<file path="src/rtl/fetch_unit.sv">
// PC register and single-outstanding instruction fetch stage. Holds one fetched
// instruction for decode and squashes in-flight fetches on redirect.
module fetch_unit #(
  parameter int                 XLEN     = 32,
  parameter logic [XLEN-1:0]    RESET_PC = 32'h0000_0000,
  parameter logic [XLEN-1:0]    NOP_INST = 32'h0000_0013
) (
  input  logic            clk,
  input  logic            rst,
  input  logic [XLEN-1:0] pc_next_i,
  input  logic            redirect_i,
  output logic [XLEN-1:0] pc_plus4_o,
  output logic            imem_req_valid_o,
  output logic [XLEN-1:0] imem_req_addr_o,
  input  logic            imem_req_ready_i,
  input  logic            imem_rsp_valid_i,
  input  logic [XLEN-1:0] imem_rsp_data_i,
  output logic            inst_valid_o,
  output logic [XLEN-1:0] inst_o,
  output logic [XLEN-1:0] inst_pc_o,
  input  logic            inst_ready_i
);

  typedef enum logic [1:0] {S_IDLE, S_REQ, S_WAIT, S_HOLD} state_t;

  state_t          state, state_n;
  logic [XLEN-1:0] pc_q, pc_n;
  logic [XLEN-1:0] inst_q, inst_n;
  logic            vld_q, vld_n;
  logic            drop, drop_n;
  logic [XLEN-1:0] pc_load;

  assign pc_load = {pc_next_i[XLEN-1:2], 2'b00};

  always_ff @(posedge clk or posedge rst) begin
    if (rst) begin
      state  <= S_IDLE;
      pc_q   <= RESET_PC;
      inst_q <= NOP_INST;
      vld_q  <= 1'b0;
      drop   <= 1'b0;
    end else begin
      state  <= state_n;
      pc_q   <= pc_n;
      inst_q <= inst_n;
      vld_q  <= vld_n;
      drop   <= drop_n;
    end
  end

  always_comb begin
    state_n = state;
    pc_n    = pc_q;
    inst_n  = inst_q;
    vld_n   = vld_q;
    drop_n  = drop;
    // Redirect outranks every accept; the held instruction is squashed.
    if (redirect_i && state != S_IDLE) begin
      pc_n   = pc_load;
      inst_n = NOP_INST;
      vld_n  = 1'b0;
    end
    case (state)
      S_IDLE: state_n = S_REQ;
      S_REQ: begin
        if (imem_req_ready_i) begin
          state_n = S_WAIT;
          // The old-address request is already in flight; its data must be dropped.
          if (redirect_i) drop_n = 1'b1;
        end
      end
      S_WAIT: begin
        if (redirect_i) begin
          if (imem_rsp_valid_i) begin
            state_n = S_REQ;
            drop_n  = 1'b0;
          end else begin
            drop_n  = 1'b1;
          end
        end else if (imem_rsp_valid_i) begin
          if (drop) begin
            drop_n  = 1'b0;
            state_n = S_REQ;
          end else begin
            inst_n  = imem_rsp_data_i;
            vld_n   = 1'b1;
            state_n = S_HOLD;
          end
        end
      end
      S_HOLD: begin
        if (redirect_i) begin
          state_n = S_REQ;
        end else if (vld_q && inst_ready_i) begin
          pc_n    = pc_load;
          inst_n  = NOP_INST;
          vld_n   = 1'b0;
          state_n = S_REQ;
        end
      end
      default: state_n = S_IDLE;
    endcase
  end

  assign pc_plus4_o       = pc_q + XLEN'(4);
  assign imem_req_valid_o = (state == S_REQ);
  assign imem_req_addr_o  = pc_q;
  assign inst_valid_o     = vld_q;
  assign inst_o           = inst_q;
  assign inst_pc_o        = pc_q;

endmodule

</file>
<file path="config.mk">
export PLATFORM = ihp-sg13g2
export DESIGN_NAME = fetch_unit
export DESIGN_NICKNAME = d
export VERILOG_FILES = /design/src/rtl/fetch_unit.sv
export SDC_FILE = /design/constraint.sdc
export NUM_CORES = 1
export LEC_CHECK = 0
export BUFFER_PORTS_ARGS = -buffer_cell sg13g2_buf_1
export CORE_MARGIN = 20
export CORE_UTILIZATION = 35
export CTS_CLUSTER_DIAMETER = 80
export DETAILED_ROUTE_END_ITERATION = 7
export SETUP_SLACK_MARGIN = 0.15
export SLEW_MARGIN = 10
export SYNTH_ARGS = -nofsm -noshare
export SYNTH_HDL_FRONTEND = slang
export SYNTH_SLANG_ARGS = --single-unit
</file>
<file path="constraint.sdc">
create_clock -name clk -period 2 [get_ports clk]
set_input_delay 0.3 -clock clk [delete_from_list [all_inputs] [get_ports clk]]
set_output_delay 0.3 -clock clk [all_outputs]
set_load 0.1 [all_outputs]
</file>
==> results of run 1 <==
[sequential cells by signal (all words and copies together) (netlist names)]
signal / cells
state: 2
inst_o: 32
imem_req_addr_o: 32
drop: 1
inst_valid_o: 1
[layout make-up]
cell class | instances | area share
clock buffers | 17 | 0.0465
clock inverters | 12 | 0.00775
inverters | 7 | 0.00452
multi-input cells | 193 | 0.280
flip-flops and latches | 68 | 0.398
repair buffers | 255 | 0.263
[critical path, stage by stage (launching register included)]
cell      delay, ns
dfrbpq_2       0.20
nand4_1        0.10
buf_2          0.11
buf_4          0.08
buf_8          0.08
nor3_2         0.16
buf_1          0.13
buf_1          0.09
xor2_1         0.15
buf_8          0.14
[how the worst max path moves through the flow]
stage                                  startpoint  cells after the start              to  slack (ns)
floorplan           imem_req_addr_o[12]$_DFF_PP0_                      6  pc_plus4_o[26]       -0.22
global placement    imem_req_addr_o[16]$_DFF_PP0_                      6  pc_plus4_o[23]        0.31
detailed placement  imem_req_addr_o[16]$_DFF_PP0_                      6  pc_plus4_o[23]        0.28
CTS                 imem_req_addr_o[10]$_DFF_PP0_                      7  pc_plus4_o[29]        0.17
global route         imem_req_addr_o[4]$_DFF_PP0_                      9  pc_plus4_o[11]       0.009
finish               imem_req_addr_o[4]$_DFF_PP0_                      9  pc_plus4_o[11]        0.13
[synth_stat cells]
cell type	instances	area share
and4_1	3	0.0072
nand3_1	13	0.019
nand2b_1	2	0.0030
nand2_1	12	0.014
nor4_2	2	0.0072
a21o_1	32	0.067
nor3_1	3	0.0045
nand2_2	1	0.0018
dfrbpq_1	68	0.55
o21ai_1	6	0.0090
nor4_1	1	0.0018
mux2_1	28	0.084
buf_2	7	0.010
and2_1	32	0.048
xnor2_1	23	0.055
nand3b_1	1	0.0021
xor2_1	6	0.014
nor2_2	1	0.0018
buf_1	41	0.049
and3_1	4	0.0084
a21oi_1	2	0.0030
nand4_1	10	0.018
nor2_1	6	0.0072
nor2b_1	5	0.0075
inv_1	7	0.0063
[what timing repair did]
item | in CTS | in global routing
pin swaps | 12 | 17
setup buffers | 12 | 10
gates resized for setup | 18 | 16
endpoints found under the setup margin | 22 | 21
[kinds of logic after synthesis]
group | after synthesis
and+or+nand+nor | 96
DFF | 68
xor gates and xnor gates | 29
AOI/OAI and AO/OA | 40
buffers and inverters | 55
muxes | 28
[stage by stage]
stage                     instance area [um2]  power [uW]   util  cells
after floorplan                          6100        5180      -    316
after global placement                   7660        5810  0.455    501
after detailed placement                 7660        5830  0.455    501
after CTS                                8270        6920  0.491    542
after global routing                     8430        7180  0.500    552
final                                    8430        6940  0.500    552
[report_power, final]
part           internal, uW  switching (uW)
sequential             2190             201
combinational           740            2800
clock                   620             384
total                  3550            3390
[per-layer routing]
layer / vias up / routed length [um] / GRT usage
Metal5: - / 0 / 0
Metal4: 0 / 60 / 0
Metal3: 12 / 7810 / 0.127
Metal2: 1256 / 7770 / 0.162
Metal1: 1555 / - / -
==> impl_metrics.yaml, run 1 <==
floorplanning:
  die_w_um: 172
  start_util: 0.360
  dieArea_mm2: 0.0294
  rows: 34
  tapCellCount: 0
  fp.dieH_um: 172
  core-area_mm2: 0.0168
  ioPinCount: 200
status:
  failed_checks: "max-fanout violations"
  status: "finished with violations"
sta:
  max_slew.worst_pin.slew_ns: 0.449
  fin_worst_skew_ns: 0.00457
  fin_crit_sh: 0.937
  slew_violations: 0
  finalHoldViolCount: 0
  drv_fanout: 1
  setup_viol: 0
  rsz0062_at_grt: "yes"
  fin_crit_ns: 1.87
  slew_headroom: 0.821
  fmax_ghz: 0.533
  setup_slack_ns: 0.125
  fin_setup_tns_ns: 0
  whs_ns: 0.127
clock_tree:
  cts.sinks: 68
  cts_buffers: 17
  clkSlewWorstSetupHoldPaths_ns: 0.03
  h-tree-depth: 4
  cts_tree: "done"
  cts.path.max_buffers: 2
  hold_buffers: 0
  clkLatencyLatePin_ns: 0.33
  cts-root-buf: "buf_4"
global_routing:
  grt_max_degree: 17
  antenna_found_initial: 0
  grt_pass1_vias: 3104
  grt_usage: 0.0713
  gr-total-overflow: 0
  grt_pass1_wl_um: 22900
yosys:
  yosys_warnings: 1
  synth-xor-area-share: 0.0695
  yosysSeqAreaShare: 0.550
  synth_comb_area_leader: "simple AND/OR/NAND/NOR gates"
  synth-simple-area-share: 0.152
  muxShareOfSynthArea: 0.0838
  yosysUniqueCellTypes: 25
  synth_fp_nets: 386
  synth_area_mm2: 0.00606
  ys_ff_latch: 68
  synth_compound_area_frac: 0.0790
  syn_inst: 316
  avgSynthCellArea_um2: 19.2
layout:
  n_antenna_cell: 0
  syn_to_final_growth_pct: 39.1
  layout_commonest_cell: "buf_1"
  multi_input_area_mm2: 0.00236
  nFillCells: 994
  layout-drive-gt1-share: 0.134
  final_cell_mix: "buf_1 (221), dfrbpq_1 (55), buf_8 (36), a21o_1 (32), and2_1 (32)"
  final_net_count: 612
  seq_area_mm2: 0.00335
worst_hold_path:
  min_path_cells: 3
  min_from: "pc_next_i[6]"
  whs_endpoint: "imem_req_addr_o[6]$_DFF_PP0_"
  hold_path_class: "primary input to register"
critical_path:
  crit_required_ns: 1.70
  r2r_cells: 6
  end_kind: "primary output"
  arrival_ns: 1.57
  cp_max_fo: 6
  rr_endpoint: "imem_req_addr_o[7]$_DFF_PP0_"
  reg2reg_from: "state[0]$_DFFE_PP0P_"
  r2r_slack_ns: 0.50
  cp-start-kind: "register"
  path_class: "register to primary output"
detailed_routing:
  vias_per_cell: 5.11
  ant_nets: 0
  wl_um: 15600
  drt_iter0_drc: 74
  wl_per_cell_um: 28.3
  dr.pass1.iters: 4
  drc_errors: 0
  routed-via-count: 2823
placement:
  pre_cts_slack_ns: 0.280
  place.detailed.hpwl_um: 12700
  gp_congestion: 0.586
  port_buffers: 197
pwr:
  vdd_ir_drop_max_v: 0.0101
  power_density_mw_per_mm2: 823
  leakage_uw: 0.576
job:
  maxCapViolCount: 0
Power figures use the tool's default switching activity.
==> run 2: changes to the inputs <==
==> constraint.sdc (replaced) <==
create_clock -name clk -period 2 [get_ports clk]
set_input_delay 0.4 -clock clk [delete_from_list [all_inputs] [get_ports clk]]
set_output_delay 0.4 -clock clk [all_outputs]
set_load 0.1 [all_outputs]
==> run 2 against run 1 <==
Compared with the run above:
- the flow still finishes with violations (max-fanout violations)
- clock power about the same
- critical path depth down 1
- combinational power about the same
- via count up 0.50%
- sequential cell count unchanged
- register-to-register slack worse by 0.04 ns
- critical path type unchanged
- critical endpoint is now pc_plus4_o[26]
==> impl_metrics.yaml, run 2 (synthesized netlist as in run 1, its figures left out) <==
critical_path:
  cp_slowest_cell: "dfrbpq_2"
  crit_required_ns: 1.60
  r2r_cells: 6
  path_cells: "nand4_1, buf_2, nor4_2, buf_2, buf_1, nand4_1, xnor2_1, buf_8"
  arrival_ns: 1.54
  critPathBufInv: 4
  cp.depth: 8
  cp-start-kind: "register"
  slowest_delay_ns: 0.18
  end_kind: "primary output"
  path_class: "register to primary output"
  cp_max_fo: 5
  crit_family: "buffers and inverters"
floorplanning:
  core-area_mm2: 0.0168
  dieArea_mm2: 0.0294
  tapCellCount: 0
  rows: 34
  die_w_um: 172
  start_util: 0.360
  fp.dieH_um: 172
  ioPinCount: 200
sta:
  fin_worst_skew_ns: 0.00461
  fin_crit_ns: 1.94
  rsz0062_at_grt: "yes"
  slew_violations: 0
  fin_setup_tns_ns: 0
  setup_slack_ns: 0.0634
  setup_viol: 0
  fmax_ghz: 0.516
  slew_headroom: 0.822
  drv_fanout: 1
  fin_crit_sh: 0.968
  finalHoldViolCount: 0
  max_slew.worst_pin.slew_ns: 0.446
global_routing:
  grt_pass1_wl_um: 22900
  gr-total-overflow: 0
  grt_pass1_vias: 3139
  grt_usage: 0.0711
  antenna_found_initial: 0
  grt_max_degree: 17
worst_hold_path:
  hold_path_class: "primary input to register"
  min_path_cells: 3
layout:
  layout-drive-gt1-share: 0.141
  syn_to_final_growth_pct: 38.9
  final_cell_mix: "buf_1 (211), dfrbpq_1 (56), buf_8 (38), a21o_1 (32), and2_1 (32)"
  nFillCells: 983
  layout_commonest_cell: "buf_1"
  n_antenna_cell: 0
  final_net_count: 606
clock_tree:
  cts.path.max_buffers: 2
  h-tree-depth: 4
  clkSlewWorstSetupHoldPaths_ns: 0.03
  cts-root-buf: "buf_4"
  cts_tree: "done"
  cts.sinks: 68
  cts_buffers: 17
  clkLatencyLatePin_ns: 0.33
detailed_routing:
  vias_per_cell: 5.20
  metal3_length_um: 8070
  route.metal4.wl_um: 24
  ant_nets: 0
  dr.pass1.iters: 4
  wl_per_cell_um: 28.6
  routed-via-count: 2837
  drt-metal2-wl_um: 7510
  drt_iter0_drc: 113
  wl_um: 15600
  drc_errors: 0
status:
  failed_checks: "max-fanout violations"
  status: "finished with violations"
pwr:
  power_density_mw_per_mm2: 826
  vdd_ir_drop_max_v: 0.0241
  leakage_uw: 0.578
placement:
  port_buffers: 197
  pre_cts_slack_ns: 0.242
  gp_congestion: 0.595
  place.detailed.hpwl_um: 12900
job:
  maxCapViolCount: 0
-- run 2: worst min-delay path: stages --
cell and delay, ns:
buf_1 0.05, nand2_1 0.03, o21ai_1 0.04
-- run 2: per-layer routing --
metal | vias to the layer above | track usage | share of wire
Metal2 | 1286 | 0.157 | 0.48
Metal3 | 6 | 0.130 | 0.52
Metal1 | 1545 | - | -
Metal5 | - | 0 | 0
Metal4 | 0 | 0 | 0.0015
-- run 2: final timing paths --
kind / start / endpoint / slack, ns
max: imem_req_addr_o[5]$_DFF_PP0_ / pc_plus4_o[26] / 0.06
max reg2reg: state[0]$_DFFE_PP0P_ / inst_o[26]$_DFF_PP0_ / 0.46
max in group asynchronous: rst / imem_req_addr_o[21]$_DFF_PP0_ / 1.10
min in group asynchronous: rst / inst_o[31]$_DFF_PP0_ / 0.39
min: pc_next_i[6] / imem_req_addr_o[6]$_DFF_PP0_ / 0.23
min reg2reg: inst_o[12]$_DFF_PP0_ / inst_o[12]$_DFF_PP0_ / 0.31
-- run 2: power by group --
group | internal (uW) | switching (uW)
clock network | 620 | 400
registers | 2190 | 208
logic | 755 | 2780
total | 3560 | 3390
-- run 2: final cells by class --
| class | instances | area (um2) | share of cell area |
|---|---|---|---|
| clock buffer | 17 | 392 | 0.0466 |
| clock inverter | 12 | 65.3 | 0.00776 |
| inverter | 7 | 38.1 | 0.00453 |
| multi-input combinational | 193 | 2360 | 0.280 |
| sequential | 68 | 3350 | 0.398 |
| timing repair buffer | 249 | 2210 | 0.263 |
-- run 2: through the flow --
step | hold slack (ns) | utilization | instance area [um2] | power [uW] | std cells
4_1_cts | 0.214 | 0.497 | 8360 | 6990 | 542
3_3_place_gp | 0.297 | 0.458 | 7720 | 5870 | 499
5_1_grt | 0.208 | 0.500 | 8420 | 7190 | 546
2_1_floorplan | 0.291 | - | 6100 | 5180 | 316
6_report | 0.230 | 0.500 | 8420 | 6950 | 546
3_5_place_dp | 0.300 | 0.458 | 7720 | 5890 | 499
-- run 2: timing repair --
item | CTS | global route
setup endpoints to repair | 25 | 23
pin swaps | 20 | 10
cloned | 0 | 0
resized for setup | 23 | 5
hold buffers | 0 | 0
setup buffers | 14 | 4
==> run 3: changes to the inputs <==
==> constraint.sdc (replaced) <==
create_clock -name clk -period 2.19 [get_ports clk]
set_input_delay 0.438 -clock clk [delete_from_list [all_inputs] [get_ports clk]]
set_output_delay 0.438 -clock clk [all_outputs]
set_load 0.1 [all_outputs]
==> run 3 against run 2 <==
Compared with the run above:
- the flow still finishes with violations (max-fanout violations)
- power fell by 10%
- sequential cell count did not move
- hold slack improved by 0.035 ns
- critical path type unchanged
- largest cell class unchanged
==> impl_metrics.yaml, run 3 (synthesized netlist as in run 1, its figures left out) <==
status:
  status: "finished with violations"
  failed_checks: "max-fanout violations"
sta:
  slew_headroom: 0.825
  fin_worst_skew_ns: 0.00410
  fin_crit_ns: 1.96
  finalHoldViolCount: 0
  max_slew.worst_pin.slew_ns: 0.439
  whs_ns: 0.265
  rsz0062_at_grt: "yes"
  fin_setup_tns_ns: 0
  drv_fanout: 1
  fin_crit_sh: 0.893
  slew_violations: 0
  setup_viol: 0
  fmax_ghz: 0.511
global_routing:
  grt_usage: 0.0686
  gr-total-overflow: 0
  grt_pass1_wl_um: 22100
  grt_pass1_vias: 3011
  antenna_found_initial: 0
  grt_max_degree: 17
floorplanning:
  fp.dieH_um: 172
  tapCellCount: 0
  dieArea_mm2: 0.0294
  die_w_um: 172
  rows: 34
  start_util: 0.360
  core-area_mm2: 0.0168
  ioPinCount: 200
layout:
  final_cell_mix: "buf_1 (212), dfrbpq_1 (57), a21o_1 (32), and2_1 (32), mux2_1 (28)"
  final_net_count: 599
  stdcell_area_mm2: 0.00820
  stdcell_count: 539
  nFillCells: 1006
  syn_to_final_growth_pct: 35.4
  layout_commonest_cell: "buf_1"
  n_antenna_cell: 0
  layout-drive-gt1-share: 0.122
detailed_routing:
  wl_um: 15400
  metal3_length_um: 7910
  route.metal4.wl_um: 72
  drc_errors: 0
  dr.pass1.iters: 4
  routed-via-count: 2854
  wl_per_cell_um: 28.5
  drt_iter0_drc: 95
  vias_per_cell: 5.29
  ant_nets: 0
  drt-metal2-wl_um: 7380
critical_path:
  path_cells: "nand3_1, nor4_2, buf_4, nand4_1, xnor2_1, buf_8"
  arrival_ns: 1.52
  crit_required_ns: 1.75
  r2r_cells: 6
  cp_max_fo: 8
  slowest_delay_ns: 0.23
  cp-start-kind: "register"
  end_kind: "primary output"
  path_class: "register to primary output"
  cp_slowest_cell: "dfrbpq_2"
worst_hold_path:
  hold_path_class: "primary input to register"
  min_path_cells: 3
clock_tree:
  clkLatencyLatePin_ns: 0.33
  cts.sinks: 68
  cts_buffers: 17
  cts-root-buf: "buf_4"
  cts_tree: "done"
  h-tree-depth: 4
  cts.path.max_buffers: 2
  hold_buffers: 0
  clkSlewWorstSetupHoldPaths_ns: 0.03
pwr:
  leakage_uw: 0.584
  vdd_ir_drop_max_v: 0.0134
  power_density_mw_per_mm2: 760
placement:
  dpl_cell_area_mm2: 0.00756
  place.detailed.hpwl_um: 12700
  port_buffers: 197
  dp.cells: 494
  gp_congestion: 0.586
job:
  maxCapViolCount: 0
[run 3: layout make-up]
| type | instances | area (um2) | area share |
|---|---|---|---|
| Multi-Input combinational cell | 193 | 2350 | 0.287 |
| Clock buffer | 17 | 392 | 0.0478 |
| Timing Repair Buffer | 242 | 2000 | 0.244 |
| Inverter | 7 | 38.1 | 0.00464 |
| Clock inverter | 12 | 65.3 | 0.00796 |
| Sequential cell | 68 | 3350 | 0.409 |
[run 3: routing by layer]
layer / up-vias / GRT usage / part of all wire
Metal5: - / 0 / 0
Metal1: 1526 / - / -
Metal2: 1303 / 0.150 / 0.48
Metal3: 25 / 0.126 / 0.52
Metal4: 0 / 0 / 0.0047
[run 3: worst paths after layout]
| path | slack (ns) | startpoint | end |
|---|---|---|---|
| min in group asynchronous | 0.50 | rst | imem_req_addr_o[28]$_DFF_PP0_ |
| hold reg to reg | 0.31 | inst_o[25]$_DFF_PP0_ | inst_o[25]$_DFF_PP0_ |
| max in group asynchronous | 1.22 | rst | inst_o[8]$_DFF_PP0_ |
| hold / removal | 0.26 | pc_next_i[6] | imem_req_addr_o[6]$_DFF_PP0_ |
| setup / recovery | 0.23 | imem_req_addr_o[10]$_DFF_PP0_ | pc_plus4_o[28] |
| setup reg to reg | 0.69 | state[1]$_DFFE_PP0P_ | inst_o[26]$_DFF_PP0_ |
[run 3: through the flow]
stage                     utilization  total power [uW]  setup WS (ns)
after floorplan                     -              4730         -0.166
after global placement          0.449              5270          0.349
after detailed placement        0.449              5280          0.348
after CTS                       0.479              6240          0.145
after global routing            0.487              6450         0.0765
final                           0.487              6240          0.234
[run 3: repair_timing]
| item | 4_1_cts | 5_1_grt |
|---|---|---|
| gates resized for setup | 8 | 12 |
| setup buffers | 3 | 13 |
| endpoints found under the setup margin | 17 | 19 |
| pin swaps | 6 | 14 |
[run 3: report_power, final]
| group | internal (uW) | switching [uW] |
|---|---|---|
| sequential | 2000 | 183 |
| clock | 566 | 354 |
| combinational | 605 | 2530 |
[run 3: worst max-delay path, delay by kind of cell, from the launching register on]
| kind | cells | cell delay [ns] |
|---|---|---|
| xor+xnor | 1 | 0.14 |
| buf+inv | 2 | 0.30 |
| flops | 1 | 0.23 |
| simple gates | 3 | 0.51 |
